`src/rtl/onehot_seq_gen.sv`:
```
// Programmable one-hot sequencer with a run-time writable transition table and
// Moore output table. It steps forward, steps in reverse, or holds, and recovers from corrupted state.
module onehot_seq_gen #(
  parameter int NSTATES = 7,
  parameter int YW      = 2,
  parameter int IW      = $clog2(NSTATES)
) (
  input  logic               clk,
  input  logic               reset,
  input  logic               en,
  input  logic               dir,
  input  logic               cfg_we,
  input  logic [IW-1:0]      cfg_idx,
  input  logic [IW-1:0]      cfg_next,
  input  logic [YW-1:0]      cfg_y,
  output logic [NSTATES-1:0] state,
  output logic [IW-1:0]      state_idx,
  output logic [YW-1:0]      y,
  output logic               wrap,
  output logic               cfg_err,
  output logic               fault
);

  localparam logic [IW:0] NST = NSTATES[IW:0];

  logic [NSTATES-1:0] state_q, state_d;
  logic [IW-1:0]      idx_q, idx_d;
  logic [YW-1:0]      y_q, y_d;
  logic               wrap_q, wrap_d;
  logic               cfg_err_q, cfg_err_d;
  logic               fault_q, fault_d;
  logic [IW-1:0]      nxt_q [NSTATES];
  logic [IW-1:0]      nxt_d [NSTATES];
  logic [YW-1:0]      ytab_q [NSTATES];
  logic [YW-1:0]      ytab_d [NSTATES];

  logic [NSTATES-1:0] oh_cur;
  logic               bad;
  logic               pred_found;
  logic [IW-1:0]      pred_idx;
  logic               do_step;
  logic [IW-1:0]      new_idx;

  assign oh_cur = {{(NSTATES-1){1'b0}}, 1'b1} << idx_q;
  // The index must be in range and agree with the one-hot vector; this also
  // catches an all-zero state paired with an out-of-range index.
  assign bad    = ({1'b0, idx_q} >= NST) || (state_q != oh_cur);

  // Reverse step target: the lowest entry whose successor is the current state.
  always_comb begin
    pred_found = 1'b0;
    pred_idx   = '0;
    for (int j = NSTATES - 1; j >= 0; j--) begin
      if (nxt_q[j] == idx_q) begin
        pred_found = 1'b1;
        pred_idx   = IW'(j);
      end
    end
  end

  always_comb begin
    state_d   = state_q;
    idx_d     = idx_q;
    y_d       = y_q;
    wrap_d    = 1'b0;
    cfg_err_d = 1'b0;
    fault_d   = 1'b0;
    nxt_d     = nxt_q;
    ytab_d    = ytab_q;
    do_step   = 1'b0;
    new_idx   = '0;

    if (bad) begin
      state_d = {{(NSTATES-1){1'b0}}, 1'b1};
      idx_d   = '0;
      y_d     = ytab_q[0];
      fault_d = 1'b1;
    end else if (en) begin
      if (!dir) begin
        do_step = 1'b1;
        new_idx = nxt_q[idx_q];
      end else if (pred_found) begin
        do_step = 1'b1;
        new_idx = pred_idx;
      end
    end

    if (do_step) begin
      idx_d   = new_idx;
      state_d = {{(NSTATES-1){1'b0}}, 1'b1} << new_idx;
      y_d     = ytab_q[new_idx];
      wrap_d  = (new_idx == '0);
    end

    // Step above reads the table before this write lands.
    if (cfg_we) begin
      if (({1'b0, cfg_idx} < NST) && ({1'b0, cfg_next} < NST)) begin
        nxt_d[cfg_idx]  = cfg_next;
        ytab_d[cfg_idx] = cfg_y;
      end else begin
        cfg_err_d = 1'b1;
      end
    end
  end

  always_ff @(posedge clk) begin
    if (!reset) begin
      state_q   <= {{(NSTATES-1){1'b0}}, 1'b1};
      idx_q     <= '0;
      y_q       <= '0;
      wrap_q    <= 1'b0;
      cfg_err_q <= 1'b0;
      fault_q   <= 1'b0;
      for (int i = 0; i < NSTATES; i++) begin
        nxt_q[i]  <= IW'((i + 1) % NSTATES);
        ytab_q[i] <= YW'(i);
      end
    end else begin
      state_q   <= state_d;
      idx_q     <= idx_d;
      y_q       <= y_d;
      wrap_q    <= wrap_d;
      cfg_err_q <= cfg_err_d;
      fault_q   <= fault_d;
      nxt_q     <= nxt_d;
      ytab_q    <= ytab_d;
    end
  end

  assign state     = state_q;
  assign state_idx = idx_q;
  assign y         = y_q;
  assign wrap      = wrap_q;
  assign cfg_err   = cfg_err_q;
  assign fault     = fault_q;

endmodule

```
`config.mk`:
```
export PLATFORM = ihp-sg13g2
export DESIGN_NAME = onehot_seq_gen
export DESIGN_NICKNAME = d
export VERILOG_FILES = /design/src/rtl/onehot_seq_gen.sv
export SDC_FILE = /design/constraint.sdc
export NUM_CORES = 1
export LEC_CHECK = 0
export BUFFER_PORTS_ARGS = -buffer_cell sg13g2_buf_2
export CAP_MARGIN = 20
export CORE_MARGIN = 20
export CORE_UTILIZATION = 51
export CTS_CLUSTER_DIAMETER = 200
export DETAILED_ROUTE_END_ITERATION = 12
export PLACE_DENSITY = 0.78
export SYNTH_ARGS = -nofsm -noshare
export SYNTH_HDL_FRONTEND = slang
export SYNTH_SLANG_ARGS = --single-unit
export TNS_END_PERCENT = 100
```
`constraint.sdc`:
```
create_clock -name clk -period 1.96 [get_ports clk]
set_input_delay 0.392 -clock clk [delete_from_list [all_inputs] [get_ports clk]]
set_output_delay 0.392 -clock clk [all_outputs]
set_load 0.05 [all_outputs]
```
==> results of run 1 <==
==> state kept, by name, indices dropped and copies added (netlist names) <==
name / count
state: 7
nxt_q: 21
ytab_q: 14
cfg_err: 1
fault: 1
state_idx: 3
wrap: 1
y: 2
==> cells in the final DEF (no fill, tap or decap), types with 2 or more instances in the layout <==
cell type	instances
tiehi	50
dfrbpq_1	49
buf_2	34
buf_1	31
nor2_1	28
nand3_1	26
nand2_1	25
nand2b_1	22
mux2_1	22
and2_1	18
inv_1	17
a21oi_1	14
o21ai_1	12
xnor2_1	12
nor2b_1	11
buf_4	11
a221oi_1	10
and3_1	10
a22oi_1	9
nor3_1	8
xor2_1	8
a21o_1	5
nand4_1	3
or3_1	3
nand3b_1	2
nor4_1	2
nor2b_2	2
nor4_2	2
mux4_1	2
==> where the power goes <==
part	switching, mW	internal (mW)
Sequential	0.0629	1.46
Clock	0.233	0.179
Combinational	0.836	0.645
Total	1.13	2.28
==> path summary, 6_finish.rpt <==
kind / from / slack, ps / to / cells past startpoint
worst min-delay path: y[1] / 300 / y[1] / 2
worst max register to register: state_idx[1] / 150 / y[0] / 11
worst max-delay path: state_idx[1] / 150 / y[0] / 11
worst min register to register: y[1] / 300 / y[1] / 2
==> timing repair <==
item / CTS / global route
endpoints found under the hold margin: 0 / 0
hold buffers: 0 / 0
pin swaps: 1 / 0
resized for setup: 0 / 6
setup endpoints to repair: 10 / 12
setup buffers: 3 / 0
==> per-layer routing <==
metal,GRT usage,up-vias
Metal1,-,1396
Metal2,0.181,1207
Metal3,0.106,55
Metal4,0.00175,0
Metal5,0,-
==> worst min-delay path, delay by kind of cell (launching register included) <==
family           cells  cell delay [ps]
flip-flops           1              190
AND/OR/NAND/NOR      1               40
AO/OA/AOI/OAI        1               40
==> cell type report <==
type	count	area, sq um	share of cell area
multi-input cells	258	2800	0.438
tie cells	50	363	0.0567
clock inverters	6	32.7	0.00510
repair buffers	67	562	0.0879
flip-flops and latches	50	2450	0.383
inverters	11	59.9	0.00935
clock buffers	9	131	0.0204
==> cell families (layout without fill, tap and decap cells) <==
logic type | count (synthesis) | count (layout) | share of synthesized area
AND/OR/NAND/NOR | 163 | 163 | 0.260
flip-flops | 50 | 50 | 0.435
AO/OA/AOI/OAI | 51 | 51 | 0.0988
XOR/XNOR | 20 | 20 | 0.0515
buffers and inverters | 33 | 93 | 0.0689
multiplexers | 24 | 24 | 0.0844
other | 1 | 50 | 0.00129
==> run summary, run 1 <==
DETAILED ROUTING
------------------------------------------------------------------------------
Per-cell routed wire length                                            23.5 um
Post-Route WL                                                         10600 um
Residual DRC                                                                 0
Via count                                                                 2658
Routed length on Metal2                                                5580 um
Amount of wire on Metal3 after detailed routing                        4600 um
Max Used Layer                                                          Metal4
Number of iterations in the first detailed-routing pass                      4
Vias per cell                                                             5.89
WL Metal4                                                               396 um
Post-route antenna net violation count                                       0
Iteration-0 DRC count of the detailed router                               163

YOSYS
------------------------------------------------------------------------------
Main area contributors after synthesis                            dfrbpq_1 (43%), mux2_1 (7.1%), nand3_1 (4.2%)
Yosys Warn Count                                                             1
Number of different library cells in the post-synthesis netlist             33
Top-area cell type share of the netlist area                             0.435
Flop and latch count out of synthesis                                       50
Sequential area share after synthesis                                    0.435
Synthesized area                                                  0.00564 sq mm
Largest area contributor in the synthesized netlist                   dfrbpq_1
Library cell with the highest instance count after synthesis          dfrbpq_1
Avg Inst Size Synth                                                 16.5 sq um
Primary flip-flop cell chosen by synthesis mapping                    dfrbpq_1
Cell count after synthesis                                                 342
Top cells by count, synth                                         dfrbpq_1 (50), nor2_1 (28), nand3_1 (26), nand2_1 (25)

TIMING
------------------------------------------------------------------------------
Peak clock frequency supported by timing                             0.551 GHz
Final WS setup                                                          145 ps
Fraction of the cycle the final worst path needs                         0.926
Pins over their fanout limit                                                 0
Post-Route Setup TNS                                                      0 ps
Minimum period implied by the final worst setup slack                  1810 ps
Fin Hold WS                                                             300 ps
Unrepaired setup endpoints after global routing                             no
Final Hold Viols                                                             0
Max transition margin                                                    0.878
Maximum clock skew at final layout                                     6.22 ps
Finish-stage setup viols                                                     0
Slew Limit Fails                                                             0
Worst-Margin Slew                                                       305 ps

GRT
------------------------------------------------------------------------------
Aggregate global routing overflow                                            0
Antenna violations before repair                                             0
Number of global-route vias before repair                                 2659
Largest net degree at the start of global routing                            9
First-pass GRT wire length                                            16800 um
Overall fraction of global-route tracks in use                          0.0697

PLACE
------------------------------------------------------------------------------
Area after DPL                                                    0.00619 sq mm
Count of input and output buffers                                           27
Post-placement worst setup slack                                      -85.7 ps
Placed insts                                                               433
Final HPWL from detailed placement                                     8410 um
RePlAce Congestion                                                       0.517

CLOCK NETWORK
------------------------------------------------------------------------------
Later-pin clock latency in the skew report                              240 ps
Clock sink count                                                            50
Count of H-tree levels built during CTS                                      3
Clk slew on worst S/H paths                                              50 ps
Clock Tree Buf Depth                                                         2
Total clock buffers created by CTS                                           9
Root cell of the clock tree                                              buf_4
TritonCTS clock tree                                                      done

FINISH
------------------------------------------------------------------------------
Share of cells above drive strength 1                                    0.113
Area growth, synth to finish                                             13.6%
Antenna diodes                                                               0
Post-route design area                                            0.00640 sq mm
Non-filler cells, final                                                    451
# fillers                                                                  588
Final nets                                                                 460
Final core utilization                                                   0.599

POWER
------------------------------------------------------------------------------
Leak Pwr                                                                293 nW
Total power draw                                                       3.42 mW
Worst vdd ir                                                         0.00632 V
Areal power density over the cells                                 534 mW/mm^2

SETUP PATH
------------------------------------------------------------------------------
Startpoint type of the worst setup path                                   flop
Kind of cell adding the most delay to the critical path           compound AO/OA/AOI/OAI gates
Setup crit end kind                                                       flop
Required time at the worst-slack endpoint                              2060 ps
Cells along the critical path                                     buf_1 -> nand3b_1 -> o21ai_1 -> a221oi_1 -> a221oi_1 -> buf_2 -> buf_1 -> and3_1 -> mux2_1 -> a221oi_1 -> a221oi_1
Slowest cell on the critical path                                     dfrbpq_1
Critical Path Most Common Cell                                        a221oi_1
Worst Path Buf+Inv                                                           3
WP data arrival                                                        1920 ps
Crit path kind                                                    flop to flop
Maximum fanout along the worst path                                          8
Worst path max stage delay                                              300 ps

FLOORPLAN
------------------------------------------------------------------------------
Area of the placeable core                                        0.0107 sq mm
Standard-cell row count                                                     27
Total I/O pin count                                                         28
Starting Density                                                         0.528
Die Height                                                              145 um
Tap cell instance count                                                      0
Die extent in x                                                         145 um
Die area                                                          0.0211 sq mm

FLOW RUN
------------------------------------------------------------------------------
Max-cap violation count                                                      0

OUTCOME
------------------------------------------------------------------------------
Outcome                                                              completed

HOLD PATH
------------------------------------------------------------------------------
Min-delay worst type                                              flop to flop

Note: power is estimated with default switching activity, not from simulation.
==> run 2, diff against run 1 <==
BUFFER_PORTS_ARGS = default   (was -buffer_cell sg13g2_buf_2)
CORE_MARGIN = 17   (was 20)
DONT_BUFFER_PORTS = 1   (was default)
PLACE_DENSITY = 0.75   (was 0.78)
==> run 2 against run 1 <==
Die area fell by 8.1%. Global-route usage increased by 0.64 points. Combinational power is 14% lower. Hold slack got worse by 82 ps. Power shrank 5.2%. Wire length is 3.5% lower. Utilization is 2.9 points lower. Count of clock-buffer cells in the layout is the same. Maximum frequency increased by 2.3%. Non-clock buffer count shrank 31. Critical path type unchanged. Highest routed layer unchanged.
==> run summary, run 2 (same netlist as run 1, synthesis figures left out) <==
OUTCOME
-------------------------------------------------------------------------
Outcome                                                         completed

PLACE
-------------------------------------------------------------------------
Final HPWL from detailed placement                                7840 um   -6.7%
RePlAce Congestion                                                  0.516   -0.25%
Area after DPL                                               0.00593 sq mm   -4.3%
Count of input and output buffers                                       0   -100%

TIMING
-------------------------------------------------------------------------
Unrepaired setup endpoints after global routing                        no
Post-Route Setup TNS                                                 0 ps   unchanged
Peak clock frequency supported by timing                        0.563 GHz   +2.3%
Finish-stage setup viols                                                0   unchanged
Worst-Margin Slew                                                  496 ps   +192 ps
Final Hold Viols                                                        0   unchanged
Minimum period implied by the final worst setup slack             1770 ps   -40.0 ps
Maximum clock skew at final layout                                9.28 ps   +3.06 ps
Max transition margin                                               0.802   -0.0764
Pins over their fanout limit                                            0   unchanged
Fraction of the cycle the final worst path needs                    0.906   -0.0204
Slew Limit Fails                                                        0   unchanged

POWER
-------------------------------------------------------------------------
Leak Pwr                                                           308 nW   +5.1%
Worst vdd ir                                                    0.00769 V   +22%
Areal power density over the cells                            531 mW/mm^2   -0.42%

SETUP PATH
-------------------------------------------------------------------------
Kind of cell adding the most delay to the critical path      compound AO/OA/AOI/OAI gates
Crit path kind                                               flop to flop
Slowest cell on the critical path                                dfrbpq_1
Required time at the worst-slack endpoint                         2070 ps   about the same
Worst path max stage delay                                         240 ps   -60 ps
Cells along the critical path                                buf_2 -> xor2_1 -> or3_1 -> o21ai_1 -> a221oi_1 -> buf_1 -> mux2_1 -> a221oi_1 -> a221oi_1
Worst Path Buf+Inv                                                      2   -1
WP data arrival                                                   1880 ps   -40 ps
Setup crit end kind                                                  flop
Maximum fanout along the worst path                                     8   unchanged
Startpoint type of the worst setup path                              flop
Critical Path Most Common Cell                                   a221oi_1

FLOORPLAN
-------------------------------------------------------------------------
Die Height                                                         139 um   -4.1%
Tap cell instance count                                                 0   unchanged
Starting Density                                                    0.528   unchanged
Area of the placeable core                                   0.0107 sq mm   unchanged
Standard-cell row count                                                27   unchanged
Total I/O pin count                                                    28   unchanged
Die area                                                     0.0194 sq mm   -8.1%
Die extent in x                                                    139 um   -4.1%

CLOCK NETWORK
-------------------------------------------------------------------------
Clock Tree Buf Depth                                                    2   unchanged
Post-CTS setup repair buffer count                                      0   -3
Total clock buffers created by CTS                                      9   unchanged
Clock sink count                                                       50   unchanged
Root cell of the clock tree                                         buf_4
Count of H-tree levels built during CTS                                 3   unchanged
Clk slew on worst S/H paths                                         60 ps   about the same
Later-pin clock latency in the skew report                         240 ps   about the same
TritonCTS clock tree                                                 done

FINISH
-------------------------------------------------------------------------
Post-route design area                                       0.00609 sq mm   -4.8%
Share of cells above drive strength 1                              0.0405   -0.0726
Antenna diodes                                                          0   unchanged
Register name with the most flops                                   nxt_q
Max FFs per register                                                   21   unchanged
Final nets                                                            429   -6.7%
Area growth, synth to finish                                        8.15%
Most used cells in the layout excluding fill and tap cells   dfrbpq_1 (50), tiehi (50), buf_1 (32)

GRT
-------------------------------------------------------------------------
Aggregate global routing overflow                                       0   unchanged
Overall fraction of global-route tracks in use                     0.0761   +0.00640
First-pass GRT wire length                                       16600 um   -1.7%
Largest net degree at the start of global routing                      33   +24
Antenna violations before repair                                        0   unchanged
Number of global-route vias before repair                            2610   -1.8%

DETAILED ROUTING
-------------------------------------------------------------------------
Iteration-0 DRC count of the detailed router                          135   -17%
Vias per cell                                                        6.02   +2.1%
Residual DRC                                                            0   unchanged
Post-route antenna net violation count                                  0   unchanged
WL Metal4                                                          347 um   -12%
Number of iterations in the first detailed-routing pass                 4   unchanged
Per-cell routed wire length                                       24.3 um   +3.6%
Via count                                                            2527   -4.9%
Routed length on Metal2                                           5140 um   -7.9%
Post-Route WL                                                    10200 um   -3.5%
Amount of wire on Metal3 after detailed routing                   4730 um   +2.7%

FLOW RUN
-------------------------------------------------------------------------
Max-cap violation count                                                 0   unchanged

HOLD PATH
-------------------------------------------------------------------------
Min-delay worst type                                         input port to flop

run 2: changes by cell type in the layout (fill, tap and decap cells not counted):
cell	before	now
nor4_2	2	1
nor4_1	2	3
buf_1	31	32
dfrbpq_1	49	50
buf_2	34	4
buf_4	11	9
dfrbpq_2	1	0
run 2: final cells by class:
type | instances | area [sq um]
Inverter | 11 | 59.9
Clock inverter | 6 | 32.7
Sequential cell | 50 | 2450
Fill cell | 597 | 4580
Clock buffer | 9 | 131
Multi-Input combinational cell | 258 | 2790
Tie cell | 50 | 363
Timing Repair Buffer | 36 | 269
run 2: power by group:
part	total, mW	switching [mW]	internal (mW)
logic	1.28	0.741	0.538
registers	1.55	0.0937	1.46
clock network	0.407	0.228	0.178
total	3.24	1.06	2.18
run 2: worst register-to-register path: stages (launching register included):
cell and delay, ps:
dfrbpq_1 240, buf_2 170, xor2_1 170, or3_1 150, o21ai_1 90, a221oi_1 170
buf_1 210, mux2_1 200, a221oi_1 160, a221oi_1 90
run 2: path summary, 6_finish.rpt:
path	cells past startpoint	to	slack (ps)	startpoint
worst max register to register	9	y[0]	190	state_idx[1]
worst max-delay path	9	y[0]	190	state_idx[1]
worst min register to register	2	ytab_q[3]	320	ytab_q[3]
worst min-delay path	1	nxt_q[18]	220	reset
run 2: what timing repair did:
item | in CTS | in global routing
hold buffers | 0 | 0
gates resized for setup | 0 | 1
setup endpoints to repair | 0 | 1
run 2: per-stage QoR:
step / utilization / worst slack (ps) / total power, mW / hold slack [ps] / cells
6_report: 0.571 / 185 / 3.24 / 218 / 420
5_1_grt: 0.571 / 10.7 / 3.43 / 203 / 420
4_1_cts: 0.571 / 132 / 3.24 / 221 / 420
3_5_place_dp: 0.555 / 159 / 2.84 / 315 / 405
3_3_place_gp: 0.555 / 218 / 2.82 / 296 / 405
2_1_floorplan: - / 200 / 2.72 / 283 / 391
run 2: metal layers:
layer   track usage  up-vias  share of wire
Metal1            -     1327              -
Metal2        0.188     1144           0.50
Metal3        0.124       56           0.46
Metal4      0.00120        0          0.034
Metal5            0        -              0
==> run 3, diff against run 2 <==
ABC_AREA = 1   (was default)
==> run 3 against run 2 <==
Count of clock-buffer cells in the layout is the same. Hold slack gained 24 ps. Wire length shrank 0.38%. Clock power is essentially flat. Design area is essentially flat. Utilization shrank 0.28 points. Critical endpoint is now y[1]. Critical path type unchanged. Sequential share of layout area grew 0.10 points. Area after synthesis grew 0.90%. Non-clock buffer count shrank 7. Combinational power shrank 16%.
==> run summary, run 3 <==
OUTCOME
------------------------------------------------------------------------------
Outcome                                                              completed

SETUP PATH
------------------------------------------------------------------------------
Worst path max stage delay                                              360 ps   +120 ps
Reg-to-reg critical path endpoint                                         y[1]
Number of cells on the worst reg-to-reg path                                15   +6
Cells along the critical path                                     inv_1 -> o21ai_1 -> nand2_1 -> nand2b_1 -> nor2_2 -> nand3_1 -> inv_4 -> nand2_2 -> nor2_2 -> nand2_1 -> nand3_1 -> nor2_1 -> nor2_1 -> nor2b_1 -> nor2b_1
Register-to-register path setup slack                                   220 ps   +40 ps
Maximum fanout along the worst path                                          6   -2
Setup crit end kind                                                       flop
Worst reg2reg path startpoint                                         state[3]
Worst Path Buf+Inv                                                           2   unchanged
Worst setup path startpoint                                           state[3]
Kind of cell adding the most delay to the critical path           simple AND/OR/NAND/NOR gates
Crit path kind                                                    flop to flop
WP data arrival                                                        1860 ps   -20 ps
Required time at the worst-slack endpoint                              2080 ps   about the same
Cell count along the critical path                                          15   +6
Slowest cell on the critical path                                     dfrbpq_1
Startpoint type of the worst setup path                                   flop

YOSYS
------------------------------------------------------------------------------
Yosys Warn Count                                                             1   unchanged
Library cell with the highest instance count after synthesis           nand2_1
Flop and latch count out of synthesis                                       50   unchanged
Portion of netlist area occupied by mux cells                                0   -0.0844
Fraction of the mapped netlist area in compound gates                    0.155   +0.0563
Primary flip-flop cell chosen by synthesis mapping                    dfrbpq_1
Largest area contributor in the synthesized netlist                   dfrbpq_1
Sequential area share after synthesis                                    0.431   -0.00391
Cell count after synthesis                                                 399   +17%
Post-synthesis simple-gate area fraction                                 0.246   -0.0148
Top cells by count, synth                                         nand2_1 (76), dfrbpq_1 (50), o21ai_1 (45), a21oi_1 (44), inv_1 (41)
Top-area cell type share of the netlist area                             0.431   -0.00391
Number of different library cells in the post-synthesis netlist             26   -21%
Combinational family with the most area after synthesis           simple AND/OR/NAND/NOR gates
Xor/xnor cell area share of the yosys netlist                           0.0562   +0.00464
Synthesized area                                                  0.00569 sq mm   +0.90%
Main area contributors after synthesis                            dfrbpq_1 (43%), nand2_1 (9.7%), o21ai_1 (7.2%)
Avg Inst Size Synth                                                 14.3 sq um   -14%

POWER
------------------------------------------------------------------------------
Worst vdd ir                                                         0.00717 V   -6.9%
Proportion of power drawn by combinational gates                         0.350   -0.045
Switching power as a share of total power                                0.338   +0.0105
Clk pwr share                                                            0.132   +0.006
Leak Pwr                                                                313 nW   +1.5%
Total power draw                                                       3.09 mW   -4.5%
Power Internal                                                         2.05 mW   -6.0%
Switching Power                                                        1.05 mW   -1.5%
Areal power density over the cells                                 507 mW/mm^2   -4.5%
Sequential share of power                                                0.518   +0.038

CLOCK NETWORK
------------------------------------------------------------------------------
Total clock buffers created by CTS                                           9   unchanged
Hold Buf Count CTS                                                           0   unchanged
Clock sink count                                                            50   unchanged
Clk slew on worst S/H paths                                              50 ps   about the same
Resized cells post-CTS                                                       0   unchanged
Count of H-tree levels built during CTS                                      3   unchanged
Root cell of the clock tree                                              buf_4
Clock Tree Buf Depth                                                         2   unchanged
Later-pin clock latency in the skew report                              230 ps   about the same
Post-CTS setup repair buffer count                                           0   unchanged
TritonCTS clock tree                                                      done

HOLD PATH
------------------------------------------------------------------------------
Min-delay worst type                                              input port to flop
Hold wc startpoint                                                       reset
Terminating pin of the worst hold path                               nxt_q[19]
Number of cells on the worst hold path                                       2   +1

PLACE
------------------------------------------------------------------------------
Final HPWL from detailed placement                                     8040 um   +2.6%
RePlAce Congestion                                                       0.486   -5.8%
Placed insts                                                               461   +14%
Count of input and output buffers                                            0   unchanged

FINISH
------------------------------------------------------------------------------
Final core utilization                                                   0.568   -0.00277
Final nets                                                                 485   +13%
Share of cells above drive strength 1                                   0.0672   +0.0268
Most common cell after layout, fill and taps aside                     nand2_1
Most used cells in the layout excluding fill and tap cells        nand2_1 (76), tiehi (50), inv_1 (47), dfrbpq_1 (47), o21ai_1 (45)
Max FFs per register                                                        21   unchanged
Antenna diodes                                                               0   unchanged
Non-filler cells, final                                                    476   +13%
Register name with the most flops                                        nxt_q
# fillers                                                                  606   +1.5%
Area growth, synth to finish                                             7.15%

TIMING
------------------------------------------------------------------------------
Unrepaired setup endpoints after global routing                             no
Finish-stage setup viols                                                     0   unchanged
Worst-Margin Slew                                                       312 ps   -184 ps
Fraction of the cycle the final worst path needs                         0.887   -0.0182
Slew Limit Fails                                                             0   unchanged
Max transition margin                                                    0.876   +0.0736
Peak clock frequency supported by timing                             0.575 GHz   +2.0%
Pins over their fanout limit                                                 0   unchanged
Maximum clock skew at final layout                                     4.51 ps   -4.77 ps
Final Hold Viols                                                             0   unchanged
Minimum period implied by the final worst setup slack                  1740 ps   -35.6 ps
Fin Hold WS                                                             242 ps   +23.6 ps
Post-Route Setup TNS                                                      0 ps   unchanged

DETAILED ROUTING
------------------------------------------------------------------------------
WL Metal4                                                               438 um   +26%
Max Used Layer                                                          Metal4
Number of iterations in the first detailed-routing pass                      5   +1
Post-Route WL                                                         10200 um   -0.38%
Iteration-0 DRC count of the detailed router                               161   +19%
Vias per cell                                                             5.70   -5.2%
Via count                                                                 2715   +7.4%
Amount of wire on Metal3 after detailed routing                        4700 um   -0.53%
Post-route antenna net violation count                                       0   unchanged
Per-cell routed wire length                                            21.4 um   -12%
Residual DRC                                                                 0   unchanged
Routed length on Metal2                                                5030 um   -2.0%

FLOORPLAN
------------------------------------------------------------------------------
Area of the placeable core                                        0.0107 sq mm   +0.46%
Total I/O pin count                                                         28   unchanged
Die area                                                          0.0195 sq mm   +0.68%
Starting Density                                                         0.530   +0.00233
Die extent in x                                                         140 um   +0.34%
Standard-cell row count                                                     27   unchanged
Tap cell instance count                                                      0   unchanged
Die Height                                                              140 um   +0.34%

GRT
------------------------------------------------------------------------------
Aggregate global routing overflow                                            0   unchanged
Antenna violations before repair                                             0   unchanged
First-pass GRT wire length                                            16400 um   -1.2%
Number of global-route vias before repair                                 2591   -0.73%
Largest net degree at the start of global routing                           35   +6.1%
Overall fraction of global-route tracks in use                          0.0745   -0.00166

FLOW RUN
------------------------------------------------------------------------------
Max-cap violation count                                                      0   unchanged

run 3: changes by cell type after synthesis, sizes merged, moves of 9 or more:
cell	change
nand2	+57
and3	-9
mux2	-22
a21oi	+30
o21ai	+33
a221oi	-10
inv	+35
nand2b	-17
and2	-17
run 3: worst reg2reg max path, delay by kind of cell, from the launching register on:
kind,cells,stage delay [ps]
AND/OR/NAND/NOR,12,990
flip-flops,1,360
buffers and inverters,2,160
AO/OA/AOI/OAI,1,110
run 3: cells by family after synthesis:
group | after synthesis
other cells | 1
compound gates | 95
simple gates | 169
xor+xnor | 22
buf+inv | 62
flops | 50
run 3: through the flow:
stage	area, sq um	setup slack (ps)
after CTS	6080	115
after floorplan	6040	311
after global routing	6090	24.3
after detailed placement	5920	148
after global placement	5920	186
final	6090	221
run 3: how the worst max path moves through the flow:
stage / to / slack [ps]
3_3_place_gp: y[1] / 190
6_report: y[1] / 220
2_1_floorplan: y[1] / 310
4_1_cts: y[0] / 110
3_5_place_dp: y[0] / 150
5_1_grt: y[1] / 20
run 3: per-layer routing:
metal	vias up	GRT usage
Metal1	1436	-
Metal2	1202	0.185
Metal3	77	0.121
Metal4	0	0
Metal5	-	0
run 3: power by group through the flow:
stage                     sequential [mW]  combinational (mW)  clock (mW)
after floorplan                      1.64               0.917           0
after global placement               1.62                1.05           0
after detailed placement             1.62                1.07           0
after CTS                            1.60                1.08       0.423
after global routing                 1.61                1.21       0.460
final                                1.60                1.08       0.408
run 3: area by class of cell:
class                      instances  area [sq um]  area share
multi-input combinational        286          2600       0.426
sequential                        50          2450       0.403
tie                               50           363      0.0596
inverter                          46           292      0.0479
timing repair buffer              29           221      0.0363
clock buffer                       9           131      0.0214
clock inverter                     6          32.7     0.00536
